`config.mk`:
```
export PLATFORM = ihp-sg13g2
export DESIGN_NAME = multicycle_ctrl_flat
export DESIGN_NICKNAME = d
export VERILOG_FILES = /design/src/rtl/core_pkg.sv /design/src/rtl/multicycle_ctrl_if.sv /design/src/rtl/alu_ctrl.sv /design/src/rtl/multicycle_ctrl.sv /design/src/flat_wrapper.sv
export VERILOG_INCLUDE_DIRS = /design/src /design/src/rtl
export SDC_FILE = /design/constraint.sdc
export NUM_CORES = 1
export LEC_CHECK = 0
export BUFFER_PORTS_ARGS = -buffer_cell sg13g2_buf_1
export CAP_MARGIN = 20
export CORE_AREA = 25 25 88 91
export DETAILED_ROUTE_END_ITERATION = 8
export DIE_AREA = 0 0 113 116
export PLACE_DENSITY = 0.53
export REMOVE_ABC_BUFFERS = 1
export SETUP_SLACK_MARGIN = 0.1
export SYNTH_ARGS = -nofsm -noshare
export SYNTH_HDL_FRONTEND = slang
export SYNTH_SLANG_ARGS = --single-unit
```
`constraint.sdc`:
```
create_clock -name i_clk -period 2.2 [get_ports i_clk]
set_input_delay 0.22 -clock i_clk [delete_from_list [all_inputs] [get_ports i_clk]]
set_output_delay 0.22 -clock i_clk [all_outputs]
set_load 0.005 [all_outputs]
```
`src/rtl/opcodes.svh`:
```
// RV32I base opcode constants, shared by the control FSM and the immediate generator.
`ifndef OPCODES_SVH
`define OPCODES_SVH

localparam logic [6:0] OPC_LUI    = 7'b0110111;
localparam logic [6:0] OPC_AUIPC  = 7'b0010111;
localparam logic [6:0] OPC_JAL    = 7'b1101111;
localparam logic [6:0] OPC_JALR   = 7'b1100111;
localparam logic [6:0] OPC_BRANCH = 7'b1100011;
localparam logic [6:0] OPC_LOAD   = 7'b0000011;
localparam logic [6:0] OPC_STORE  = 7'b0100011;
localparam logic [6:0] OPC_OP_IMM = 7'b0010011;
localparam logic [6:0] OPC_OP     = 7'b0110011;

`endif

```
`src/rtl/core_pkg.sv`:
```
// Shared types and select encodings for the multi-cycle core control path.
package core_pkg;

  `include "opcodes.svh"

  localparam int unsigned STATE_W  = 3;
  localparam int unsigned ALU_OP_W = 4;
  localparam int unsigned SEL_W    = 2;

  typedef enum logic [STATE_W-1:0] {
    ST_IDLE    = 3'd0,
    ST_FETCH   = 3'd1,
    ST_DECODE  = 3'd2,
    ST_EXECUTE = 3'd3,
    ST_MEM     = 3'd4,
    ST_WB      = 3'd5,
    ST_TRAP    = 3'd6
  } state_t;

  typedef enum logic [ALU_OP_W-1:0] {
    ALU_ADD  = 4'd0,
    ALU_SUB  = 4'd1,
    ALU_SLL  = 4'd2,
    ALU_SLT  = 4'd3,
    ALU_SLTU = 4'd4,
    ALU_XOR  = 4'd5,
    ALU_SRL  = 4'd6,
    ALU_SRA  = 4'd7,
    ALU_OR   = 4'd8,
    ALU_AND  = 4'd9
  } alu_op_t;

  localparam logic [SEL_W-1:0] A_RS1    = 2'd0;
  localparam logic [SEL_W-1:0] A_OLD_PC = 2'd1;
  localparam logic [SEL_W-1:0] A_ZERO   = 2'd2;

  localparam logic [SEL_W-1:0] B_RS2    = 2'd0;
  localparam logic [SEL_W-1:0] B_IMM    = 2'd1;
  localparam logic [SEL_W-1:0] B_FOUR   = 2'd2;

  localparam logic [SEL_W-1:0] WB_ALU   = 2'd0;
  localparam logic [SEL_W-1:0] WB_MEM   = 2'd1;
  localparam logic [SEL_W-1:0] WB_PC    = 2'd2;

  localparam logic PC_PLUS4 = 1'b0;
  localparam logic PC_ALU   = 1'b1;

  localparam logic ADDR_PC  = 1'b0;
  localparam logic ADDR_ALU = 1'b1;

  function automatic logic opcode_known(input logic [6:0] op);
    return (op == OPC_LUI)    || (op == OPC_AUIPC)  || (op == OPC_JAL)   ||
           (op == OPC_JALR)   || (op == OPC_BRANCH) || (op == OPC_LOAD)  ||
           (op == OPC_STORE)  || (op == OPC_OP_IMM) || (op == OPC_OP);
  endfunction

endpackage

```
`src/rtl/multicycle_ctrl_if.sv`:
```
// Unified memory port request/acknowledge handshake.
interface multicycle_ctrl_if;
  logic req;
  logic we;
  logic addr_sel;
  logic ack;

  modport master (output req, output we, output addr_sel, input ack);
  modport slave  (input req, input we, input addr_sel, output ack);
endinterface

```
`src/rtl/alu_ctrl.sv`:
```
// ALU operation decode from IR fields; ADD whenever the ALU is not doing arithmetic for R/I-type.
module alu_ctrl
  import core_pkg::*;
(
  input  logic [6:0] opcode,
  input  logic [2:0] funct3,
  input  logic       funct7_5,
  input  state_t     state,
  output alu_op_t    alu_op
);

  logic is_op;
  logic is_op_imm;

  assign is_op     = (opcode == OPC_OP);
  assign is_op_imm = (opcode == OPC_OP_IMM);

  // funct7_5 is an immediate bit for I-type, so only shifts-right and R-type ADD/SUB look at it
  always_comb begin
    alu_op = ALU_ADD;
    if ((state == ST_EXECUTE) && (is_op || is_op_imm)) begin
      case (funct3)
        3'b000: alu_op = (is_op && funct7_5) ? ALU_SUB : ALU_ADD;
        3'b001: alu_op = ALU_SLL;
        3'b010: alu_op = ALU_SLT;
        3'b011: alu_op = ALU_SLTU;
        3'b100: alu_op = ALU_XOR;
        3'b101: alu_op = funct7_5 ? ALU_SRA : ALU_SRL;
        3'b110: alu_op = ALU_OR;
        3'b111: alu_op = ALU_AND;
        default: alu_op = ALU_ADD;
      endcase
    end
  end

endmodule

```
`src/rtl/multicycle_ctrl.sv`:
```
// Multi-cycle control FSM: fetch/decode/execute/mem/writeback over a shared ALU and memory port.
// Optional MULTICYCLE_ILLEGAL_TRAP_EN: unknown opcodes park the FSM in TRAP with o_illegal set.
module multicycle_ctrl
  import core_pkg::*;
(
  input  logic                 i_clk,
  input  logic                 i_rst_n,
  input  logic [6:0]           i_opcode,
  input  logic [2:0]           i_funct3,
  input  logic                 i_funct7_5,
  input  logic                 i_branch_taken,
  multicycle_ctrl_if.master    mem,
  output logic                 o_ir_we,
  output logic                 o_pc_we,
  output logic                 o_pc_src,
  output logic [SEL_W-1:0]     o_alu_a_sel,
  output logic [SEL_W-1:0]     o_alu_b_sel,
  output logic [ALU_OP_W-1:0]  o_alu_op,
  output logic [SEL_W-1:0]     o_wb_sel,
  output logic                 o_reg_we,
  output logic                 o_illegal,
  output logic [STATE_W-1:0]   o_state
);

  state_t  state_q;
  state_t  state_d;
  alu_op_t alu_op;
  logic    is_store;
  logic    is_jump;

`ifdef MULTICYCLE_ILLEGAL_TRAP_EN
  localparam state_t UNKNOWN_NEXT = ST_TRAP;
  assign o_illegal = (state_q == ST_TRAP);
`else
  localparam state_t UNKNOWN_NEXT = ST_FETCH;
  assign o_illegal = 1'b0;
`endif

  assign is_store = (i_opcode == OPC_STORE);
  assign is_jump  = (i_opcode == OPC_JAL) || (i_opcode == OPC_JALR);

  alu_ctrl u_alu_ctrl (
    .opcode   (i_opcode),
    .funct3   (i_funct3),
    .funct7_5 (i_funct7_5),
    .state    (state_q),
    .alu_op   (alu_op)
  );

  assign o_alu_op = alu_op;
  assign o_state  = state_q;

  // Reset forces IDLE, which drops every enable including an in-flight mem request
  always_ff @(posedge i_clk or negedge i_rst_n) begin
    if (!i_rst_n) state_q <= ST_IDLE;
    else          state_q <= state_d;
  end

  always_comb begin
    state_d      = state_q;
    mem.req      = 1'b0;
    mem.we       = 1'b0;
    mem.addr_sel = ADDR_PC;
    o_ir_we      = 1'b0;
    o_pc_we      = 1'b0;
    o_pc_src     = PC_PLUS4;
    o_alu_a_sel  = A_RS1;
    o_alu_b_sel  = B_RS2;
    o_wb_sel     = WB_ALU;
    o_reg_we     = 1'b0;

    case (state_q)
      ST_IDLE: state_d = ST_FETCH;

      ST_FETCH: begin
        mem.req = 1'b1;
        if (mem.ack) begin
          o_ir_we = 1'b1;
          o_pc_we = 1'b1;
          state_d = ST_DECODE;
        end
      end

      ST_DECODE: state_d = opcode_known(i_opcode) ? ST_EXECUTE : UNKNOWN_NEXT;

      ST_EXECUTE: begin
        case (i_opcode)
          OPC_OP: begin
            o_alu_b_sel = B_RS2;
            state_d     = ST_WB;
          end
          OPC_OP_IMM: begin
            o_alu_b_sel = B_IMM;
            state_d     = ST_WB;
          end
          OPC_LOAD, OPC_STORE: begin
            o_alu_b_sel = B_IMM;
            state_d     = ST_MEM;
          end
          OPC_BRANCH: begin
            o_alu_a_sel = A_OLD_PC;
            o_alu_b_sel = B_IMM;
            o_pc_we     = i_branch_taken;
            o_pc_src    = PC_ALU;
            state_d     = ST_FETCH;
          end
          OPC_JAL, OPC_JALR: begin
            o_alu_a_sel = (i_opcode == OPC_JAL) ? A_OLD_PC : A_RS1;
            o_alu_b_sel = B_IMM;
            o_pc_we     = 1'b1;
            o_pc_src    = PC_ALU;
            state_d     = ST_WB;
          end
          OPC_LUI: begin
            o_alu_a_sel = A_ZERO;
            o_alu_b_sel = B_IMM;
            state_d     = ST_WB;
          end
          OPC_AUIPC: begin
            o_alu_a_sel = A_OLD_PC;
            o_alu_b_sel = B_IMM;
            state_d     = ST_WB;
          end
          default: state_d = ST_FETCH;
        endcase
      end

      ST_MEM: begin
        mem.req      = 1'b1;
        mem.addr_sel = ADDR_ALU;
        mem.we       = is_store;
        if (mem.ack) state_d = is_store ? ST_FETCH : ST_WB;
      end

      ST_WB: begin
        o_reg_we = 1'b1;
        if (i_opcode == OPC_LOAD) o_wb_sel = WB_MEM;
        else if (is_jump)         o_wb_sel = WB_PC;
        state_d = ST_FETCH;
      end

      ST_TRAP: state_d = ST_TRAP;

      default: state_d = ST_IDLE;
    endcase
  end

endmodule

```
`src/flat_wrapper.sv`:
```
// flat-port wrapper written by rule: the top's interface ports become plain ports
module multicycle_ctrl_flat import core_pkg::*;
  (i_clk, i_rst_n, i_opcode, i_funct3, i_funct7_5, i_branch_taken, o_ir_we, o_pc_we, o_pc_src, o_alu_a_sel, o_alu_b_sel, o_alu_op, o_wb_sel, o_reg_we, o_illegal, o_state, mem_req, mem_we, mem_addr_sel, mem_ack);
  multicycle_ctrl_if mem_i ();
  input  logic i_clk;
  input  logic i_rst_n;
  input  logic [6:0] i_opcode;
  input  logic [2:0] i_funct3;
  input  logic i_funct7_5;
  input  logic i_branch_taken;
  output logic o_ir_we;
  output logic o_pc_we;
  output logic o_pc_src;
  output logic [SEL_W-1:0] o_alu_a_sel;
  output logic [SEL_W-1:0] o_alu_b_sel;
  output logic [ALU_OP_W-1:0] o_alu_op;
  output logic [SEL_W-1:0] o_wb_sel;
  output logic o_reg_we;
  output logic o_illegal;
  output logic [STATE_W-1:0] o_state;
  output wire logic [$bits(mem_i.req)-1:0] mem_req;
  output wire logic [$bits(mem_i.we)-1:0] mem_we;
  output wire logic [$bits(mem_i.addr_sel)-1:0] mem_addr_sel;
  input wire logic [$bits(mem_i.ack)-1:0] mem_ack;
  assign mem_req = mem_i.req;
  assign mem_we = mem_i.we;
  assign mem_addr_sel = mem_i.addr_sel;
  assign mem_i.ack = mem_ack;
  multicycle_ctrl u_core (.i_clk(i_clk), .i_rst_n(i_rst_n), .i_opcode(i_opcode), .i_funct3(i_funct3), .i_funct7_5(i_funct7_5), .i_branch_taken(i_branch_taken), .mem(mem_i), .o_ir_we(o_ir_we), .o_pc_we(o_pc_we), .o_pc_src(o_pc_src), .o_alu_a_sel(o_alu_a_sel), .o_alu_b_sel(o_alu_b_sel), .o_alu_op(o_alu_op), .o_wb_sel(o_wb_sel), .o_reg_we(o_reg_we), .o_illegal(o_illegal), .o_state(o_state));
endmodule
```
==> impl_results.md, run 1 <==
* Worst-margin pin slew at 0.2436 ns
* Arrival @ worst endpoint at 1.21 ns
* Overflow after GRT at 0
* HP Class: in2async
* Tmin final at 1.432 ns
* Crit path cell chain: nand3b_1, nor2_2, nand4_1, nor4_2, buf_1
* Initial core utilization at 21.45%
* Post-CTS Setup Bufs at 0
* Max stage delay on crit path at 0.26 ns
* WL/cell at 24.10 µm
* Share of cells above drive strength 1 at 4.310%
* Power Density at 168.2 mW/mm²
* Vias/cell at 5.362
* Post-cts resize count at 0
* WHS at 0.3036 ns
* Slew HR at 90.29%
* Antenna Cells at 0
* Area growth syn-to-layout at 28.90%
* CP top delay family: simple AND/OR/NAND/NOR gates
* Taps Inserted at 0
* H-tree levels at 1
* DR vias at 622
* Sequential share of power at 45.5%
* TNS Setup at 0 ns
* Initial antenna violation count at 0
* CTS root buf: buf_2
* Combinational share of power at 30.2%
* RSZ-0062 raised after global routing: no
* Number of routed nets with antenna violations at 0
* Clock Path Buffers at 2
* Die W at 113 µm
* Yosys reg bits at 3
* CP Data Required Time at 1.98 ns
* Clk_skew at 0.001708 ns
* Crit path depth at 5
* I/O Pins at 36
* Slew Limit Fails at 0
* Largest register FFs at 3
* Largest net degree at the start of global routing at 9
* First-pass GRT wire length at 4.226 mm
* Mapped Area at 860.0 µm²
* Power share of the clock group at 24.2%
* Achievable Freq at 698.5 MHz
* CP bufs+invs at 1
* Status: finished, final reports clean
* Metal3 wire length at 1.596 mm
* Clock Latency Late Sink at 0.13 ns
* Post-route setup slack at 0.7684 ns
* Drt drc at 0
* RePlAce Congestion at 0.5743
* CP max stage cell: nand4_1
* WL final at 2.796 mm
* Post-Syn Instances at 80
* R2r endpoint: u_core.o_state[1]
* CP Launch Type: flip-flop
* CTS tree: done
* Gr usage total at 2.959%
* CP Capture Point: o_alu_op[0]
* CP Class: reg2out
* Drt pass-1 iters at 4
* Leakage at 180.9 nW
* Max-fanout violation count at 0
* DR WL Metal4 at 31 µm
* Max-Cap Viols at 0
* Syn_area_per_cell at 10.75 µm²
* Clock-pin slew on the worst setup and hold paths at 0.03 ns
* Wl on Metal2 at 1.169 mm
* Clock Sinks at 3
* Final Hold Vio Count at 0
* Critical Path Source: u_core.o_state[0]
* Peak supply drop at 0.9731 mV
* # rows at 17
* Worst r2r path cells at 5
* Switching power at 0.00005407 W
* R2r setup slk at 1.42 ns
* Initial drt markers at 45
* Seq/Total Area, Yosys at 17.09%
* Cell internal pwr at 0.0001322 W
* Net Sw Frac at 29.00%
* Die Height at 116 µm
* CP max FO at 8
* Total chip power at 0.0001864 W
* Cts hold-fix bufs at 0
* Number of global-route vias before repair at 665
* Nets at 132
* Port bufs at 33
* Yosys warnings at 1
* Final setup fails at 0
* Launch point of the worst reg-to-reg path: u_core.o_state[0]
* Pre-CTS setup slack at 0.9193 ns
* Num CTS Buffers at 3
* Synth cell types at 22
* Core ar. at 0.004010 mm²
* Die area at 0.01311 mm²
* HPWL Detailed at 2.517 mm
* Critical Path End Type: output port
* Period utilization at 65.07%
==> kinds of logic (layout without fill, tap and decap cells) <==
logic type | Yosys count | in the layout | synth area share (%)
other | 1 | 2 | 0.8440
and+or+nand+nor | 52 | 52 | 57.81
AOI/OAI and AO/OA | 14 | 14 | 15.39
buffers and inverters | 10 | 45 | 8.862
DFF | 3 | 3 | 17.09
==> stage by stage <==
stage,utilization [%],instance area (µm²),cells
after global routing,27.65,1109,116
final,27.65,1109,116
after global placement,26.83,1076,112
after detailed placement,26.83,1076,112
after floorplan,-,829.2,78
after CTS,27.65,1109,116
==> cell usage after synthesis (all sizes together) <==
cell type / instances / area, µm²
nor2: 11 / 83.46
nor2b: 8 / 72.58
inv: 7 / 38.10
nand2b: 7 / 63.50
a21oi: 6 / 54.43
and3: 5 / 63.50
nand2: 5 / 36.29
o21ai: 5 / 45.36
nor3: 4 / 36.29
a22oi: 3 / 32.55
and2: 3 / 27.22
buf: 3 / 38.10
dfrbpq: 3 / 147.0
nand4: 3 / 32.66
nand3b: 2 / 25.40
nor4: 2 / 32.66
and4: 1 / 14.52
or2: 1 / 9.072
tielo: 1 / 7.258
==> power by group through the flow <==
stage | combinational [W] | clock, W | sequential, W
6_report | 0.0000564 | 0.0000452 | 0.0000849
5_1_grt | 0.0000651 | 0.0000511 | 0.0000858
4_1_cts | 0.0000574 | 0.0000457 | 0.0000847
3_5_place_dp | 0.0000570 | 0 | 0.0000855
3_3_place_gp | 0.0000571 | 0 | 0.0000848
2_1_floorplan | 0.0000293 | 0 | 0.0000856
==> cell type report <==
class | instances | area [µm²]
clock buffer | 3 | 27.22
clock inverter | 1 | 5.443
fill | 298 | 2901
inverter | 7 | 38.10
multi-input combinational | 66 | 629.6
sequential | 3 | 147.0
tie | 2 | 14.52
timing repair buffer | 34 | 246.8
==> worst min path at each step <==
| stage | from | endpoint | slack [ns] | depth (start not counted) |
|---|---|---|---|---|
| after floorplan | i_rst_n | u_core.o_state[0] | 0.32 | 0 |
| after global placement | u_core.o_state[1] | u_core.o_state[1] | 0.37 | 2 |
| after detailed placement | u_core.o_state[1] | u_core.o_state[1] | 0.35 | 2 |
| after CTS | i_rst_n | u_core.o_state[2] | 0.30 | 1 |
| after global routing | i_rst_n | u_core.o_state[2] | 0.31 | 1 |
| final | i_rst_n | u_core.o_state[1] | 0.30 | 1 |
==> routing by layer <==
| layer | vias up | share of wire (%) | global-route usage (%) |
|---|---|---|---|
| Metal2 | 271 | 42 | 5.626 |
| Metal3 | 10 | 57 | 6.103 |
| Metal4 | 0 | 1.1 | 0 |
| Metal1 | 341 | - | - |
| Metal5 | - | 0 | 0 |
==> cells in the final DEF, fill, tap and decap left out, drive strengths merged <==
cell	count
nor4	2
inv	8
a21oi	6
and3	5
nor2	11
nor3	4
nand2	5
nor2b	8
nand4	3
o21ai	5
nand2b	7
a22oi	3
or2	1
and4	1
and2	3
nand3b	2
dfrbpq	3
tielo	2
buf	37
No activity file was read; power rests on OpenSTA's default activity.
==> inputs of run 2 (changes only) <==
--- a/config.mk
+++ b/config.mk
@@ -11,7 +11,7 @@
 export CORE_AREA = 25 25 88 91
 export DETAILED_ROUTE_END_ITERATION = 8
 export DIE_AREA = 0 0 113 116
-export PLACE_DENSITY = 0.53
+export PLACE_DENSITY = 0.55
 export REMOVE_ABC_BUFFERS = 1
 export SETUP_SLACK_MARGIN = 0.1
 export SYNTH_ARGS = -nofsm -noshare
==> constraint.sdc (replaced) <==
create_clock -name i_clk -period 1.16 [get_ports i_clk]
set_input_delay 0.116 -clock i_clk [delete_from_list [all_inputs] [get_ports i_clk]]
set_output_delay 0.116 -clock i_clk [all_outputs]
set_load 0.005 [all_outputs]
==> run 2 against run 1 <==
  * First-iteration DRC count shrank 13%
  * Worst hold slack worse by 0.11 ns
  * Wire length increased by 4.1%
  * Cell count rose by 8.6%
  * Clock power rose by 87%
  * Core utilization rose by 3.2 points
  * Final area up 12%
  * Count of clock-buffer cells in the layout unchanged
  * Via count increased by 8.0%
  * Non-clock buffer count is 10 higher
  * Total power grew 96%
  * Global-route usage increased by 0.063 points
  * Largest cell class unchanged
==> impl_results.md, run 2 (same netlist as run 1, synthesis figures left out) <==
* Drt pass-1 iters at 4
* CTS tree: done
* Clock Sinks at 3
* Max-Cap Viols at 0
* Placed Cells at 117
* Share of cells above drive strength 1 at 17.46%
* Crit path cell chain: nand3b_1, nor2_2, nand4_1, buf_2, buf_8, a21oi_2, buf_2
* H-tree levels at 1
* HP Class: in2async
* CP max FO at 3
* Clock Latency Late Sink at 0.13 ns
* Most frequent CP cell: buf_2
* Power Density at 296.1 mW/mm²
* Final setup fails at 0
* Antenna Cells at 0
* Pre-CTS setup slack at 0.1162 ns
* CP Class: reg2out
* Post-route setup slack at 0.06309 ns
* Nets at 142
* RSZ-0062 raised after global routing: yes
* DR vias at 672
* HPWL Detailed at 2.540 mm
* Clock Path Buffers at 2
* Critical Path End Type: output port
* Die W at 113 µm
* TNS Setup at 0 ns
* Worst r2r path cells at 7
* Slew HR at 91.70%
* Max stage delay on crit path at 0.17 ns
* Slew Limit Fails at 0
* CP max stage cell: dfrbpq_1
* CP Data Required Time at 1.04 ns
* Gr usage total at 3.022%
* Leakage at 175.2 nW
* Num CTS Buffers at 3
* Clk_skew at 0.0005947 ns
* CP Launch Type: flip-flop
* # rows at 17
* Core Util, Final at 30.86%
* Reg area at 147.0 µm²
* Vias/cell at 5.333
* First-pass GRT wire length at 4.305 mm
* Most common library cell in the layout ignoring fill and taps: buf_1
* Initial core utilization at 21.45%
* CTS root buf: buf_2
* Worst-margin pin slew at 0.2081 ns
* WL final at 2.912 mm
* Peak supply drop at 1.578 mV
* RePlAce Congestion at 0.5680
* WL/cell at 23.11 µm
* Core ar. at 0.004010 mm²
* I/O Pins at 36
* Achievable Freq at 911.6 MHz
* Fin cells at 126
* Arrival @ worst endpoint at 0.98 ns
* Most frequent cells in the layout: 32 x buf_1, 14 x buf_2, 8 x inv_1, 8 x nor2_1
* Number of routed nets with antenna violations at 0
* Clock-pin slew on the worst setup and hold paths at 0.03 ns
* Area growth syn-to-layout at 43.88%
* Final Hold Vio Count at 0
* Tmin final at 1.097 ns
* Initial drt markers at 39
* Largest register FFs at 3
* Die Height at 116 µm
* Die area at 0.01311 mm²
* Period utilization at 94.56%
* Total chip power at 0.0003663 W
* Largest net degree at the start of global routing at 8
* Port bufs at 33
* Area of the multi-input gates at 649.6 µm²
* Overflow after GRT at 0
* Number of global-route vias before repair at 660
* Drt drc at 0
* Status: finished, final reports clean
* Max-fanout violation count at 0
* Initial antenna violation count at 0
* Fill cells at 295
* Taps Inserted at 0
## run 2: changes by cell type in the layout (fill, tap and decap cells not counted)
cell and change:
nand2_1 -1, nand2_2 +1, nor2_2 +2, buf_8 +1, nor2_1 -2, a21oi_2 +1, a21oi_1 -1, nor2b_2 +1
buf_2 +11, nor2b_1 -1, buf_1 -2
## run 2: metrics by stage
step / hold slack (ns) / instance area [µm²]
5_1_grt: 0.1945 / 1237
2_1_floorplan: 0.2130 / 829.2
3_5_place_dp: 0.3380 / 1112
4_1_cts: 0.1988 / 1185
3_3_place_gp: 0.3355 / 1112
6_report: 0.1965 / 1237
## run 2: metal layers
metal	wire length [µm]	vias to the layer above	track usage, %
Metal5	0	-	0
Metal4	14	0	0
Metal3	1580	6	6.075
Metal2	1317	303	5.942
Metal1	-	363	-
## run 2: worst paths after layout
kind                                         from           endpoint  slack (ns)
worst min register to register  u_core.o_state[0]  u_core.o_state[1]        0.45
worst max register to register  u_core.o_state[2]  u_core.o_state[2]        0.32
worst min-delay path                      i_rst_n  u_core.o_state[1]        0.20
min in group i_clk                        mem_ack  u_core.o_state[2]        0.29
worst max-delay path            u_core.o_state[2]        o_alu_op[1]        0.06
max in group asynchronous                 i_rst_n  u_core.o_state[2]        0.94
## run 2: final cells by class
cell class	instances	share of cell area (%)
inverter	7	3.079
sequential	3	11.88
clock inverter	1	0.4399
tie	2	1.173
timing repair buffer	44	28.74
clock buffer	3	2.199
multi-input combinational	66	52.49
## run 2: what timing repair did
action                                  4_1_cts  5_1_grt
endpoints found under the setup margin        5       11
cloned                                        0        0
resized for setup                             7       10
setup buffers                                 1        4
hold buffers                                  0        0
pin swaps                                     4        3
## run 2: power by group
part	internal [W]	total, W	switching (W)
sequential	0.000151	0.000153	0.00000280
clock	0.0000529	0.0000845	0.0000315
combinational	0.0000561	0.000128	0.0000723
## run 2: worst max-delay path, delay by kind of cell, from the launching register on
kind                   cells  cell delay (ns)
buffers and inverters      3             0.29
AND/OR/NAND/NOR            3             0.33
AO/OA/AOI/OAI              1             0.05
flip-flops                 1             0.17
==> inputs of run 3 (changes only) <==
--- a/config.mk
+++ b/config.mk
@@ -11,9 +11,10 @@
 export CORE_AREA = 25 25 88 91
 export DETAILED_ROUTE_END_ITERATION = 8
 export DIE_AREA = 0 0 113 116
-export PLACE_DENSITY = 0.55
+export PLACE_DENSITY = 0.56
 export REMOVE_ABC_BUFFERS = 1
 export SETUP_SLACK_MARGIN = 0.1
 export SYNTH_ARGS = -nofsm -noshare
 export SYNTH_HDL_FRONTEND = slang
+export SYNTH_HIERARCHICAL = 1
 export SYNTH_SLANG_ARGS = --single-unit
==> run 3 against run 2 <==
  * Combinational power about the same
  * Clock skew increased by 0.00058 ns
  * Worst hold slack barely moved
  * Highest routed layer unchanged
==> impl_results.md, run 3 <==
* Xor and xnor area share after synthesis at 0%
* CP Class: reg2out
* Seq/Total Area, Yosys at 16.27%
* Achievable Freq at 976.7 MHz
* Clock Latency Late Sink at 0.13 ns
* Arrival @ worst endpoint at 0.91 ns
* Synth top cells by count: 12 x nor2_1, 8 x a21oi_1, 8 x nand2b_1
* Mapped Area at 903.6 µm²
* Fin cells at 126
* Post-route setup slack at 0.1361 ns
* Yosys warnings at 5
* Most common library cell in the layout ignoring fill and taps: buf_1
* CP Data Required Time at 1.04 ns
* Leakage at 170.5 nW
* Clock-pin slew on the worst setup and hold paths at 0.03 ns
* Top cells by area, synth: dfrbpq_1 16%, nor2_1 9.6%, a21oi_1 8.0%
* Drt pass-1 iters at 3
* First-pass GRT wire length at 4.557 mm
* I/O Pins at 36
* Overflow after GRT at 0
* Main combinational cell family by area after synthesis: simple AND/OR/NAND/NOR gates
* Max-fanout violation count at 0
* Tmin final at 1.024 ns
* Nets at 142
* WL final at 3.009 mm
* Num CTS Buffers at 3
* Die W at 113 µm
* HP Class: in2async
* Number of global-route vias before repair at 686
* WL/cell at 23.88 µm
* DR vias at 693
* Area growth syn-to-layout at 36.75%
* Core Util, Final at 30.81%
* # rows at 17
* Design Area, Final at 0.001236 mm²
* Synth cell types at 26
* Largest register FFs at 3
* Clk_skew at 0.001175 ns
* Placed Area at 0.001163 mm²
* Pre-CTS setup slack at 0.1451 ns
* Largest net degree at the start of global routing at 9
* Slew Limit Fails at 0
* Antenna Cells at 0
* Share of the synthesized area in the top cell type at 16.27%
* Synth area leader: dfrbpq_1
* RePlAce Congestion at 0.5240
* Clock Path Buffers at 2
* HPWL Detailed at 2.647 mm
* R2r setup slk at 0.32 ns
* Power Density at 302.6 mW/mm²
* Initial drt markers at 19
* Clock Sinks at 3
* Slew HR at 93.53%
* Yosys reg bits at 3
* Final Hold Vio Count at 0
* CP Launch Type: flip-flop
* Most frequent cells in the layout: 39 x buf_1, 11 x nor2_1, 8 x nand2b_1, 8 x a21oi_1, 7 x buf_2
* Die Height at 116 µm
* Status: finished, final reports clean
* Gr usage total at 3.115%
* H-tree levels at 1
* Placed Cells at 119
* Vias/cell at 5.500
* Top-count cell post-synth: nor2_1
* Core ar. at 0.004010 mm²
* TNS Setup at 0 ns
* CP max FO at 5
* Initial antenna violation count at 0
* Taps Inserted at 0
* RSZ-0062 raised after global routing: yes
* Number of routed nets with antenna violations at 0
* Port bufs at 33
* Top_reg_cell synth: dfrbpq_1
* CTS tree: done
* Drt drc at 0
* Worst-margin pin slew at 0.1622 ns
* Peak supply drop at 1.540 mV
* Critical Path End Type: output port
* Period utilization at 88.26%
* Post-Syn Instances at 81
* Final setup fails at 0
* Share of cells above drive strength 1 at 12.70%
* Initial core utilization at 22.53%
* Max-Cap Viols at 0
* Syn_area_per_cell at 11.16 µm²
* Die area at 0.01311 mm²
* CTS root buf: buf_2
* Compound-Gate Fraction of Synth Area at 18.07%
* Simple-gate share of the synthesized area at 57.43%
* Portion of netlist area occupied by mux cells at 0%
==> run 3: changes by cell type after synthesis, moves of 2 or more <==
| cell | change |
|---|---|
| a21o_1 | +2 |
| a21oi_1 | +2 |
| a221oi_1 | +2 |
| a22oi_1 | -3 |
| and2_2 | +2 |
| inv_1 | -3 |
| nand3_1 | +3 |
| nor2_1 | +2 |
| nor2b_1 | -2 |
| nor3_1 | -3 |
==> run 3: routing by layer <==
metal / part of all wire, % / wire length [µm] / global-route usage, % / up-vias
Metal5: 0 / 0 / 0 / -
Metal4: 0.66 / 20 / 0 / 0
Metal3: 42 / 1264 / 4.563 / 8
Metal2: 57 / 1725 / 8.263 / 312
Metal1: - / - / - / 373
==> run 3: cells by family (layout without fill, tap and decap cells) <==
| family | after synthesis | in the layout |
|---|---|---|
| and+or+nand+nor | 53 | 53 |
| other | 1 | 2 |
| AOI/OAI and AO/OA | 16 | 16 |
| buffers and inverters | 8 | 52 |
| DFF | 3 | 3 |
==> run 3: worst paths after layout <==
| path | startpoint | end | cells after the start |
|---|---|---|---|
| max | u_core/o_state[0] | o_alu_op[2] | 5 |
| min | i_rst_n | u_core/o_state[0] | 1 |
| max reg2reg | u_core/o_state[0] | u_core/o_state[2] | 5 |
| min reg2reg | u_core/o_state[2] | u_core/o_state[2] | 3 |
| max in group asynchronous | i_rst_n | u_core/o_state[1] | 1 |
| min in group i_clk | mem_ack | u_core/o_state[0] | 3 |
==> run 3: what timing repair did <==
action | in CTS | in global routing
hold buffers | 0 | 0
resized for setup | 3 | 5
endpoints found under the setup margin | 3 | 6
pin swaps | 1 | 1
setup buffers | 1 | 2
==> run 3: worst max-delay path: stages (launching register included) <==
cell	delay [ns]
dfrbpq_2	0.20
nor2b_2	0.11
nand4_1	0.16
buf_2	0.13
a21oi_1	0.08
buf_2	0.10
==> run 3: cell type report <==
class	instances	area [µm²]
Fill cell	306	2774
Multi-Input combinational cell	69	689.5
Timing Repair Buffer	43	319.3
Sequential cell	3	150.6
Inverter	5	29.03
Clock buffer	3	27.22
Tie cell	2	14.52
Clock inverter	1	5.443
==> run 3: per-stage QoR <==
step	hold slack, ns	power [W]
final	0.1963	0.0003739
after global routing	0.2069	0.0004020
after CTS	0.1994	0.0003698
after detailed placement	0.3352	0.0002800
after global placement	0.3302	0.0002765
after floorplan	0.2130	0.0002187
==> run 3: power by group <==
group	switching, W	internal [W]
combinational	0.0000723	0.0000569
sequential	0.00000679	0.000153
clock	0.0000319	0.0000529
